`config.mk`:
```
export PLATFORM = asap7
export DESIGN_NAME = process_launcher
export DESIGN_NICKNAME = d
export VERILOG_FILES = /design/src/rtl/process_launcher.sv
export SDC_FILE = /design/constraint.sdc
export NUM_CORES = 1
export LEC_CHECK = 0
export BUFFER_PORTS_ARGS = -buffer_cell BUFx2_ASAP7_75t_R
export CAP_MARGIN = 15
export CORE_ASPECT_RATIO = 0.5
export CORE_MARGIN = 1
export CORE_UTILIZATION = 28
export CORNER = TC
export DETAILED_ROUTE_END_ITERATION = 7
export HOLD_SLACK_MARGIN = 6.0
export SLEW_MARGIN = 15
export SYNTH_ARGS = -nofsm -noshare
export SYNTH_HDL_FRONTEND = slang
export SYNTH_SLANG_ARGS = --single-unit
```
`constraint.sdc`:
```
# times in ps, capacitances in fF
create_clock -name fast_clock -period 330 [get_ports fast_clock]
set_input_delay 66 -clock fast_clock [delete_from_list [all_inputs] [get_ports fast_clock]]
set_output_delay 66 -clock fast_clock [all_outputs]
set_load 2 [all_outputs]
```
`src/rtl/process_launcher.sv`:
```
// Host-side launcher: delays after reset, runs the cores, reports done/timeout.
// Optional AUTO_RELAUNCH_EN: a finished (not timed-out) run re-arms by itself.
module process_launcher #(
  parameter int START_DELAY = 10,
  parameter int TIMEOUT     = 1000,
  parameter int CNT_W       = 16
) (
  input  logic             fast_clock,
  input  logic             reset,
  input  logic             g1,
  input  logic             g2,
  input  logic             g3,
  input  logic             relaunch,
  output logic             start_process,
  output logic             busy,
  output logic             run_done,
  output logic             run_timeout,
  output logic [CNT_W-1:0] run_cycles,
  output logic [2:0]       core_status
);

  localparam int DW = $clog2(START_DELAY) + 1;
  localparam logic [DW-1:0] DLY_LAST =
    DW'(START_DELAY - 1);
  localparam logic [CNT_W-1:0] RUN_LAST =
    CNT_W'(TIMEOUT - 1);
  localparam logic [CNT_W-1:0] CNT_MAX = '1;

  typedef enum logic [1:0] {
    S_WAIT,
    S_RUN,
    S_DONE,
    S_TMO
  } state_t;

  state_t          state;
  logic [DW-1:0]   delay_cnt;
  logic            all_done;
  logic            rearm;
  logic [CNT_W-1:0] run_next;

  // Completion and counter helpers for the RUN state.
  always_comb begin
    all_done = g1 & g2 & g3;
    run_next = (run_cycles == CNT_MAX) ?
               run_cycles : run_cycles + 1'b1;
  end

  // Decide when a finished run goes back to the start delay.
  always_comb begin
    rearm = 1'b0;
    unique case (state)
      S_TMO:  rearm = relaunch;
`ifdef AUTO_RELAUNCH_EN
      S_DONE: rearm = 1'b1;
`else
      S_DONE: rearm = relaunch;
`endif
      default: rearm = 1'b0;
    endcase
  end

  // Launcher state machine with registered outputs.
  always_ff @(posedge fast_clock or posedge reset) begin
    if (reset) begin
      state         <= S_WAIT;
      delay_cnt     <= '0;
      start_process <= 1'b0;
      busy          <= 1'b1;
      run_done      <= 1'b0;
      run_timeout   <= 1'b0;
      run_cycles    <= '0;
      core_status   <= 3'b000;
    end else begin
      unique case (state)
        S_WAIT: begin
          if (delay_cnt == DLY_LAST) begin
            state         <= S_RUN;
            delay_cnt     <= '0;
            start_process <= 1'b1;
            run_cycles    <= '0;
          end else begin
            delay_cnt <= delay_cnt + 1'b1;
          end
        end
        S_RUN: begin
          run_cycles <= run_next;
          if (all_done) begin
            // completion beats a coincident timeout
            state         <= S_DONE;
            start_process <= 1'b0;
            busy          <= 1'b0;
            run_done      <= 1'b1;
            core_status   <= 3'b111;
          end else if (run_cycles == RUN_LAST) begin
            state         <= S_TMO;
            start_process <= 1'b0;
            busy          <= 1'b0;
            run_timeout   <= 1'b1;
            core_status   <= {g3, g2, g1};
          end
        end
        S_DONE, S_TMO: begin
          if (rearm) begin
            state       <= S_WAIT;
            delay_cnt   <= '0;
            busy        <= 1'b1;
            run_done    <= 1'b0;
            run_timeout <= 1'b0;
            run_cycles  <= '0;
          end
        end
        default: begin
          state <= S_WAIT;
        end
      endcase
    end
  end

endmodule
```
==> results by group, run 1 <==
Placed design
  – DP Worst Slack: 8.49 ps
  – Routability cong.: 0.527
  – DPL Wire Length: 416 um
  – Dpl cells: 299
  – Port Buffer Count: 28

Power
  – Sw power: 174 uW
  – PwrDens: 13400 nW/um^2
  – Clk network pwr share: 0.212
  – Power Total: 429 uW
  – VDD IR max: 0.00301 V
  – Sw Share: 0.405
  – Part of the power in registers: 0.302
  – Logic pwr share: 0.485
  – Internal power consumption: 255 uW
  – Leak Pwr: 24.3 nW

Synth
  – Adder-Cell Fraction of Synth Area: 0
  – Compound-cell area share of the yosys netlist: 0.234
  – Synth cell types: 33
  – Mapped Avg Cell Area: 0.139 um^2
  – Xor and xnor fraction of the mapped netlist area: 0.00618
  – Post-synthesis sequential area ratio: 0.438
  – Synth Register Bits: 30
  – Dominant cells by area after synthesis: DFFASRHQNx1 44%, OAI21x1 6.3%, INVx1 6.1%
  – Post-synth top area cell: DFFASRHQNx1
  – Share of async-settable or async-resettable flops after synthesis: 1.00
  – Synth Instances: 187
  – Largest family of logic cells by synthesized area: compound AO/OA/AOI/OAI gates
  – Main flop type after synthesis: DFFASRHQNx1
  – Synthesized area: 26.0 um^2
  – YS warnings: 1
  – Simple-gate share of the synthesized area: 0.220
  – Top-area cell type share of the netlist area: 0.438

Routing
  – Via count: 1976
  – Routed WL: 533 um
  – Vias per Instance: 6.44
  – Drt first-iter violations: 53
  – Residual DRC: 0
  – DR pass1 iterations: 4
  – Final ANT Viol Nets: 0
  – Post-DR wirelength/cell: 1.74 um

Layout
  – Most common cell after layout, fill and taps aside: INVx1
  – Antenna fix cells: 0
  – Final net count: 264
  – Fillers: 450
  – Commonest cells after routing, fill and taps aside: 36 x INVx1, 30 x DFFASRHQNx1, 30 x TIEHIx1
  – Share of cells above drive strength 1: 0.293
  – Final Non-Filler Cells: 307
  – Area grow syn2layout: 23.3%

CTS
  – CTS H-tree depth: 2
  – Clk Latency, worst-skew pair: 54 ps
  – Num CTS Buffers: 5
  – Hold Buf Count CTS: 0
  – Clock sinks: 30
  – Post-CTS Setup Repair Bufs: 0
  – Bufs on Longest Clock Path: 2
  – CTS Root Cell: BUFx4
  – Clock slew at reported path FFs: 21 ps
  – CTS tree: built
  – Post-CTS resize count: 0

Die
  – Die ar.: 138 um^2
  – Chip height: 8.81 um
  – Core box area: 87.8 um^2
  – Die X: 15.6 um
  – Initial core utilization: 0.296
  – Number of cell rows: 24
  – Ports: 29

Critical path
  – Crit end category: flop
  – R2R setup slack: 8 ps
  – WP data arrival: 356 ps
  – Critical Path RT: 364 ps
  – Critical-path cell list: OR5x1 -> OR3x2 -> OR3x1 -> OA211x2 -> OAI22x1
  – WP buf/inv: 0
  – Critical path class: flop to flop
  – CP max stage delay: 63 ps
  – Slowest-stage cell, CP: DFFASRHQNx1
  – Crit path launch type: flop
  – CP Max Fanout: 10
  – Largest delay share family, worst path: simple AND/OR/NAND/NOR gates

Timing
  – WHS: 21.6 ps
  – Final TNS setup: 0 ps
  – Setup Skew: 3.23 ps
  – Fmax: 3100 MHz
  – Pins over their slew limit: 0
  – Fin crit share: 0.976
  – RSZ-0062 raised after global routing: false
  – Slew margin rel.: 0.720
  – Fin. Hold Viols: 0
  – Slew at the pin closest to its max-slew limit: 89.6 ps
  – Final WS setup: 7.76 ps
  – Setup violations, final: 0
  – Post-layout min period: 322 ps

Global route
  – GRT Total Usage: 0.0486
  – Largest net degree at the start of global routing: 24
  – Number of global-route vias before repair: 1801
  – GR Overflow Total: 0
  – First-pass GRT wire length: 861 um

Min path
  – Min-delay worst type: input pin to async pin

Status
  – Status: completed

Job
  – Total of max-cap violations: 0
[worst register-to-register path: cells and delay by family, from the launching register on]
family	cells	stage delay, ps
flops	1	63
simple gates	3	168
compound gates	2	72
[flip-flops by register name, indices dropped and copies added, names as in the netlist]
name,flops
busy,1
start_process,1
run_done,1
core_status,3
delay_cnt,5
run_cycles,16
state,2
run_timeout,1
[cells by family (layout without fill, tap and decap cells)]
| group | count (synthesis) | in the layout |
|---|---|---|
| xor gates and xnor gates | 1 | 1 |
| buffers and inverters | 45 | 88 |
| AOI/OAI and AO/OA | 53 | 53 |
| and+or+nand+nor | 57 | 57 |
| DFF | 30 | 30 |
| other | 1 | 30 |
[per-stage QoR]
stage	area, um^2	util
CTS	32.0	0.365
detailed placement	31.0	0.353
global placement	31.0	0.353
floorplan	27.2	-
global route	32.0	0.365
finish	32.0	0.365
[area by class of cell]
type,count,area [um^2],share of cell area
multi-input cells,111,11.9,0.373
flip-flops and latches,30,11.4,0.355
repair buffers,44,3.44,0.107
inverters,36,1.57,0.0492
well taps,48,1.40,0.0437
tie cells,30,1.31,0.0410
clock buffers,7,0.889,0.0278
clock inverters,1,0.0875,0.00273
[routing by layer]
metal  up-vias  wire [um]  track usage
M7           -          0            0
M6           0          0            0
M5           0         24       0.0179
M4          25         36       0.0140
M3         101        257       0.0928
M2        1089        215        0.112
M1         761          -            -
[power by group through the flow]
stage          combinational [mW]  clock, mW  sequential (mW)
2_1_floorplan               0.170          0            0.135
3_3_place_gp                0.206          0            0.132
3_5_place_dp                0.209          0            0.132
4_1_cts                     0.209     0.0928            0.130
5_1_grt                     0.219     0.0958            0.131
6_report                    0.208     0.0911            0.130
[synthesized netlist by cell type (all sizes together), types with 2 or more instances]
cell	count
OR4	4
BUF	9
AOI22	3
AND3	5
AO32	2
OA22	2
NOR2	4
OR3	13
NOR3	3
AND5	2
AND4	5
NAND2	9
OR5	5
OAI21	14
OA21	3
AO21	14
OA211	8
DFFASRHQN	30
AND2	5
AOI21	3
INV	36
[worst paths after layout]
path                                      from        endpoint  cells past startpoint
worst min-delay path                     reset    delay_cnt[1]                      2
worst min register to register  core_status[1]  core_status[1]                      1
worst max-delay path             run_cycles[7]   run_cycles[2]                      5
worst max register to register   run_cycles[7]   run_cycles[2]                      5
min in group fast_clock               relaunch        state[1]                      2
max in group asynchronous                reset  run_cycles[14]                      3
No activity file was read; power rests on OpenSTA's default activity.
==> run 2, diff against run 1 <==
==> constraint.sdc (replaced) <==
# times in ps, capacitances in fF
create_clock -name fast_clock -period 330 [get_ports fast_clock]
set_input_delay 49.5 -clock fast_clock [delete_from_list [all_inputs] [get_ports fast_clock]]
set_output_delay 49.5 -clock fast_clock [all_outputs]
set_load 2 [all_outputs]
==> results by group, run 2 (same netlist as run 1, synthesis figures left out) <==
Layout
  – Most common cell after layout, fill and taps aside: INVx1
  – Biggest regs: run_cycles: 16 flops, delay_cnt: 5 flops, core_status: 3 flops
  – Largest register by flop count: run_cycles
  – Share of cells above drive strength 1: 0.296
  – Area grow syn2layout: 23.6%
  – Antenna fix cells: 0
  – Final net count: 265
  – Fillers: 451
  – Commonest cells after routing, fill and taps aside: 36 x INVx1, 30 x DFFASRHQNx1, 30 x TIEHIx1
  – Max FFs per register: 16
  – Final Non-Filler Cells: 308

CTS
  – Post-CTS resize count: 0
  – Clock sinks: 30
  – Bufs on Longest Clock Path: 2
  – CTS Root Cell: BUFx4
  – CTS H-tree depth: 2
  – Clk Latency, worst-skew pair: 54 ps
  – Clock slew at reported path FFs: 22 ps
  – Num CTS Buffers: 5
  – CTS tree: built

Global route
  – Largest net degree at the start of global routing: 24
  – Number of global-route vias before repair: 1807
  – GRT Total Usage: 0.0486
  – GR Overflow Total: 0
  – First-pass GRT wire length: 862 um

Critical path
  – CP Max Fanout: 10
  – WP buf/inv: 0
  – Crit path launch type: flop
  – WP data arrival: 355 ps
  – Slowest-stage cell, CP: DFFASRHQNx1
  – Critical-path cell list: OR5x1 -> OR3x2 -> OR3x1 -> OA211x2 -> OAI22x1
  – Critical path class: flop to flop
  – Crit end category: flop
  – Critical Path RT: 364 ps
  – CP max stage delay: 63 ps
  – Largest delay share family, worst path: simple AND/OR/NAND/NOR gates

Placed design
  – Port Buffer Count: 28
  – Dpl cells: 299
  – DPL Wire Length: 416 um
  – Routability cong.: 0.527

Min path
  – Min-delay worst type: input pin to flop

Timing
  – Fmax: 3110 MHz
  – Pins over their slew limit: 0
  – Final TNS setup: 0 ps
  – Fin crit share: 0.975
  – RSZ-0062 raised after global routing: false
  – Slew at the pin closest to its max-slew limit: 89.6 ps
  – Setup Skew: 3.23 ps
  – Fin. Hold Viols: 0
  – Post-layout min period: 322 ps
  – Slew margin rel.: 0.720
  – Setup violations, final: 0

Power
  – Leak Pwr: 24.4 nW
  – PwrDens: 13400 nW/um^2
  – VDD IR max: 0.00301 V
  – Power Total: 429 uW

Die
  – Chip height: 8.81 um
  – Number of cell rows: 24
  – Core box area: 87.8 um^2
  – Die ar.: 138 um^2
  – Ports: 29
  – Die X: 15.6 um
  – Initial core utilization: 0.296

Job
  – Total of max-cap violations: 0

Routing
  – Post-DR wirelength/cell: 1.73 um
  – Routed WL: 533 um
  – Vias per Instance: 6.43
  – DR pass1 iterations: 4
  – Residual DRC: 0
  – Via count: 1979
  – Drt first-iter violations: 49
  – Final ANT Viol Nets: 0

Status
  – Status: completed
## run 2: changes by cell type in the layout (fill, tap and decap cells not counted), sizes merged
cell / before / now
BUF: 51 / 52
## run 2: power breakdown
part	internal (mW)	switching, mW
Sequential	0.113	0.0165
Combinational	0.0904	0.118
Clock	0.0515	0.0397
## run 2: metal layers
metal / track usage / wire length, um / vias up
M5: 0.0179 / 24 / 0
M6: 0 / 0 / 0
M3: 0.0930 / 257 / 104
M4: 0.0140 / 37 / 25
M2: 0.112 / 214 / 1087
M7: 0 / 0 / -
M1: - / - / 763
## run 2: cell type report
class,count,area (um^2),share of cell area
Clock buffer,7,0.889,0.0277
Inverter,36,1.57,0.0491
Sequential cell,30,11.4,0.354
Tie cell,30,1.31,0.0409
Tap cell,48,1.40,0.0436
Multi-Input combinational cell,111,11.9,0.372
Clock inverter,1,0.0875,0.00273
Timing Repair Buffer,45,3.51,0.109
## run 2: repair_timing
item / in CTS / in global routing
hold buffers: 1 / 0
setup buffers: 0 / 0
hold endpoints to repair: 6 / 0
## run 2: final timing paths
check | cells after the start | startpoint | endpoint | slack [ps]
max | 5 | run_cycles[7] | run_cycles[2] | 8
min | 2 | relaunch | state[1] | 10
max reg2reg | 5 | run_cycles[7] | run_cycles[2] | 8
min reg2reg | 1 | core_status[1] | core_status[1] | 57
max in group asynchronous | 4 | reset | run_cycles[14] | 225
min in group asynchronous | 3 | reset | delay_cnt[1] | 22
## run 2: worst register-to-register path, stage by stage, from the launching register on
cell and delay [ps]:
DFFASRHQNx1 63, OR5x1 60, OR3x2 47, OR3x1 60
OA211x2 59, OAI22x1 13
## run 2: through the flow
stage | instance area, um^2 | hold WS [ps] | utilization | setup WS (ps)
2_1_floorplan | 27.2 | 46.3 | - | 12.7
3_3_place_gp | 31.0 | 56.7 | 0.353 | 11.9
3_5_place_dp | 31.0 | 57.6 | 0.353 | 8.49
4_1_cts | 32.1 | 9.48 | 0.365 | 9.21
5_1_grt | 32.1 | 9.32 | 0.365 | 1.73
6_report | 32.1 | 10.4 | 0.365 | 8.23
==> run 3, diff against run 2 <==
--- a/config.mk
+++ b/config.mk
@@ -14,4 +14,5 @@
 export DETAILED_ROUTE_END_ITERATION = 7
 export HOLD_SLACK_MARGIN = 6.0
+export RECOVER_POWER = 50
 export SLEW_MARGIN = 15
 export SYNTH_ARGS = -nofsm -noshare
--- a/constraint.sdc
+++ b/constraint.sdc
@@ -3,3 +3,3 @@
 set_input_delay 49.5 -clock fast_clock [delete_from_list [all_inputs] [get_ports fast_clock]]
 set_output_delay 49.5 -clock fast_clock [all_outputs]
-set_load 2 [all_outputs]
+set_load 1 [all_outputs]
==> results by group, run 3 (same netlist as run 1, synthesis figures left out) <==
Status
  – Status: completed

Die
  – Initial core utilization: 0.296
  – Chip height: 8.81 um
  – Ports: 29
  – Die X: 15.6 um
  – Number of cell rows: 24
  – Die ar.: 138 um^2
  – Core box area: 87.8 um^2

Layout
  – Commonest cells after routing, fill and taps aside: 36 x INVx1, 30 x DFFASRHQNx1, 30 x TIEHIx1, 30 x BUFx2, 15 x BUFx3
  – Area grow syn2layout: 23.5%
  – Sequential Area: 11.4 um^2
  – Antenna fix cells: 0
  – Most common cell after layout, fill and taps aside: INVx1
  – Largest register by flop count: run_cycles
  – Share of cells above drive strength 1: 0.296
  – Max FFs per register: 16
  – Final Core Density: 0.365
  – Biggest regs: run_cycles: 16 flops, delay_cnt: 5 flops, core_status: 3 flops
  – Footprint of the multi-input gates: 11.9 um^2
  – Fillers: 449
  – Final net count: 265

Min path
  – Hold path startpoint: relaunch
  – Hold Path Depth: 2
  – Hold path endpoint: state[1]
  – Min-delay worst type: input pin to flop

Routing
  – DR pass1 iterations: 4
  – Post-DR wirelength/cell: 1.73 um
  – Vias per Instance: 6.43
  – Drt first-iter violations: 49
  – Residual DRC: 0
  – Via count: 1981
  – Final ANT Viol Nets: 0
  – Max Used Layer: M5
  – DR WL M3: 257 um
  – Wire length on M4: 37 um
  – M2 WL: 214 um
  – Routed WL: 533 um

Critical path
  – Worst-case reg-to-reg path depth: 5
  – Crit path launch: run_cycles[7]
  – Slowest-stage cell, CP: DFFASRHQNx1
  – CP max stage delay: 63 ps
  – Critical-path cell list: OR5x1 -> OR3x2 -> OR3x1 -> OA211x2 -> OAI22x1
  – CP Max Fanout: 10
  – FF-to-FF Start: run_cycles[7]
  – Crit end category: flop
  – Worst reg2reg path endpoint: run_cycles[2]
  – Critical Path RT: 364 ps
  – WP data arrival: 355 ps
  – Crit path launch type: flop
  – R2R setup slack: 8 ps
  – Critical path class: flop to flop

Placed design
  – Port Buffer Count: 28
  – Routability cong.: 0.527
  – DPL Wire Length: 416 um

Timing
  – Post-layout min period: 322 ps
  – RSZ-0062 raised after global routing: false
  – Setup violations, final: 0
  – Slew at the pin closest to its max-slew limit: 104 ps
  – Fin crit share: 0.975
  – Final TNS setup: 0 ps
  – Pins over their slew limit: 0
  – Fmax: 3110 MHz
  – Slew margin rel.: 0.674
  – Setup Skew: 3.23 ps
  – Fin. Hold Viols: 0

CTS
  – Clock slew at reported path FFs: 22 ps
  – CTS H-tree depth: 2
  – Clock sinks: 30
  – Clk Latency, worst-skew pair: 54 ps
  – Bufs on Longest Clock Path: 2
  – CTS tree: built
  – Post-CTS resize count: 0
  – Num CTS Buffers: 5
  – CTS Root Cell: BUFx4

Global route
  – Largest net degree at the start of global routing: 24
  – Number of global-route vias before repair: 1807
  – GR Overflow Total: 0
  – First-pass GRT wire length: 862 um
  – GRT Total Usage: 0.0486

Power
  – PwrDens: 13200 nW/um^2
  – VDD IR max: 0.00299 V
  – Part of the power in registers: 0.306
  – Sw Share: 0.399
  – Clk network pwr share: 0.215
  – Leak Pwr: 24.4 nW
  – Internal power consumption: 255 uW
  – Sw power: 169 uW
  – Logic pwr share: 0.480

Job
  – Total of max-cap violations: 0
[run 3: changes by cell type in the layout (fill, tap and decap cells not counted)]
cell and delta:
BUFx3 -1, BUFx2 +1
[run 3: metal layers]
metal / GRT usage / up-vias
M3: 0.0930 / 106
M4: 0.0140 / 25
M2: 0.112 / 1087
M7: 0 / -
M1: - / 763
M5: 0.0179 / 0
M6: 0 / 0
[run 3: what timing repair did]
| action | in CTS | in global routing |
|---|---|---|
| hold endpoints to repair | 6 | 0 |
| setup buffers | 0 | 0 |
| hold buffers | 1 | 0 |
[run 3: stage by stage]
stage / total power, mW / instances / hold slack, ps / setup WS, ps / instance area, um^2
2_1_floorplan: 0.300 / 216 / 46.3 / 12.7 / 27.2
3_3_place_gp: 0.334 / 299 / 56.7 / 11.9 / 31.0
3_5_place_dp: 0.337 / 299 / 57.6 / 8.49 / 31.0
4_1_cts: 0.427 / 308 / 9.48 / 9.21 / 32.1
5_1_grt: 0.441 / 308 / 9.32 / 1.73 / 32.1
6_report: 0.424 / 308 / 10.4 / 8.23 / 32.1
[run 3: how the worst max path moves through the flow]
stage / to / slack (ps) / cells after the start
after floorplan: run_cycles[12] / 13 / 6
after global placement: run_cycles[2] / 12 / 5
after detailed placement: run_cycles[2] / 8 / 5
after CTS: run_cycles[2] / 9 / 5
after global routing: run_cycles[2] / 2 / 5
final: run_cycles[2] / 8 / 5
[run 3: final cells by class]
type                    instances  area share
tie cells                      30      0.0409
inverters                      36      0.0491
well taps                      48      0.0436
clock inverters                 1     0.00273
multi-input cells             111       0.372
clock buffers                   7      0.0277
repair buffers                 45       0.109
flip-flops and latches         30       0.355
[run 3: critical path, delay by kind of cell, from the launching register on]
| kind | cells | cell delay [ps] |
|---|---|---|
| flops | 1 | 63 |
| simple gates | 3 | 167 |
| compound gates | 2 | 71 |
[run 3: power groups by stage]
stage	logic [mW]	registers, mW	clock network (mW)
finish	0.204	0.130	0.0911
global route	0.214	0.131	0.0958
CTS	0.205	0.130	0.0928
detailed placement	0.204	0.132	0
global placement	0.202	0.132	0
floorplan	0.166	0.135	0
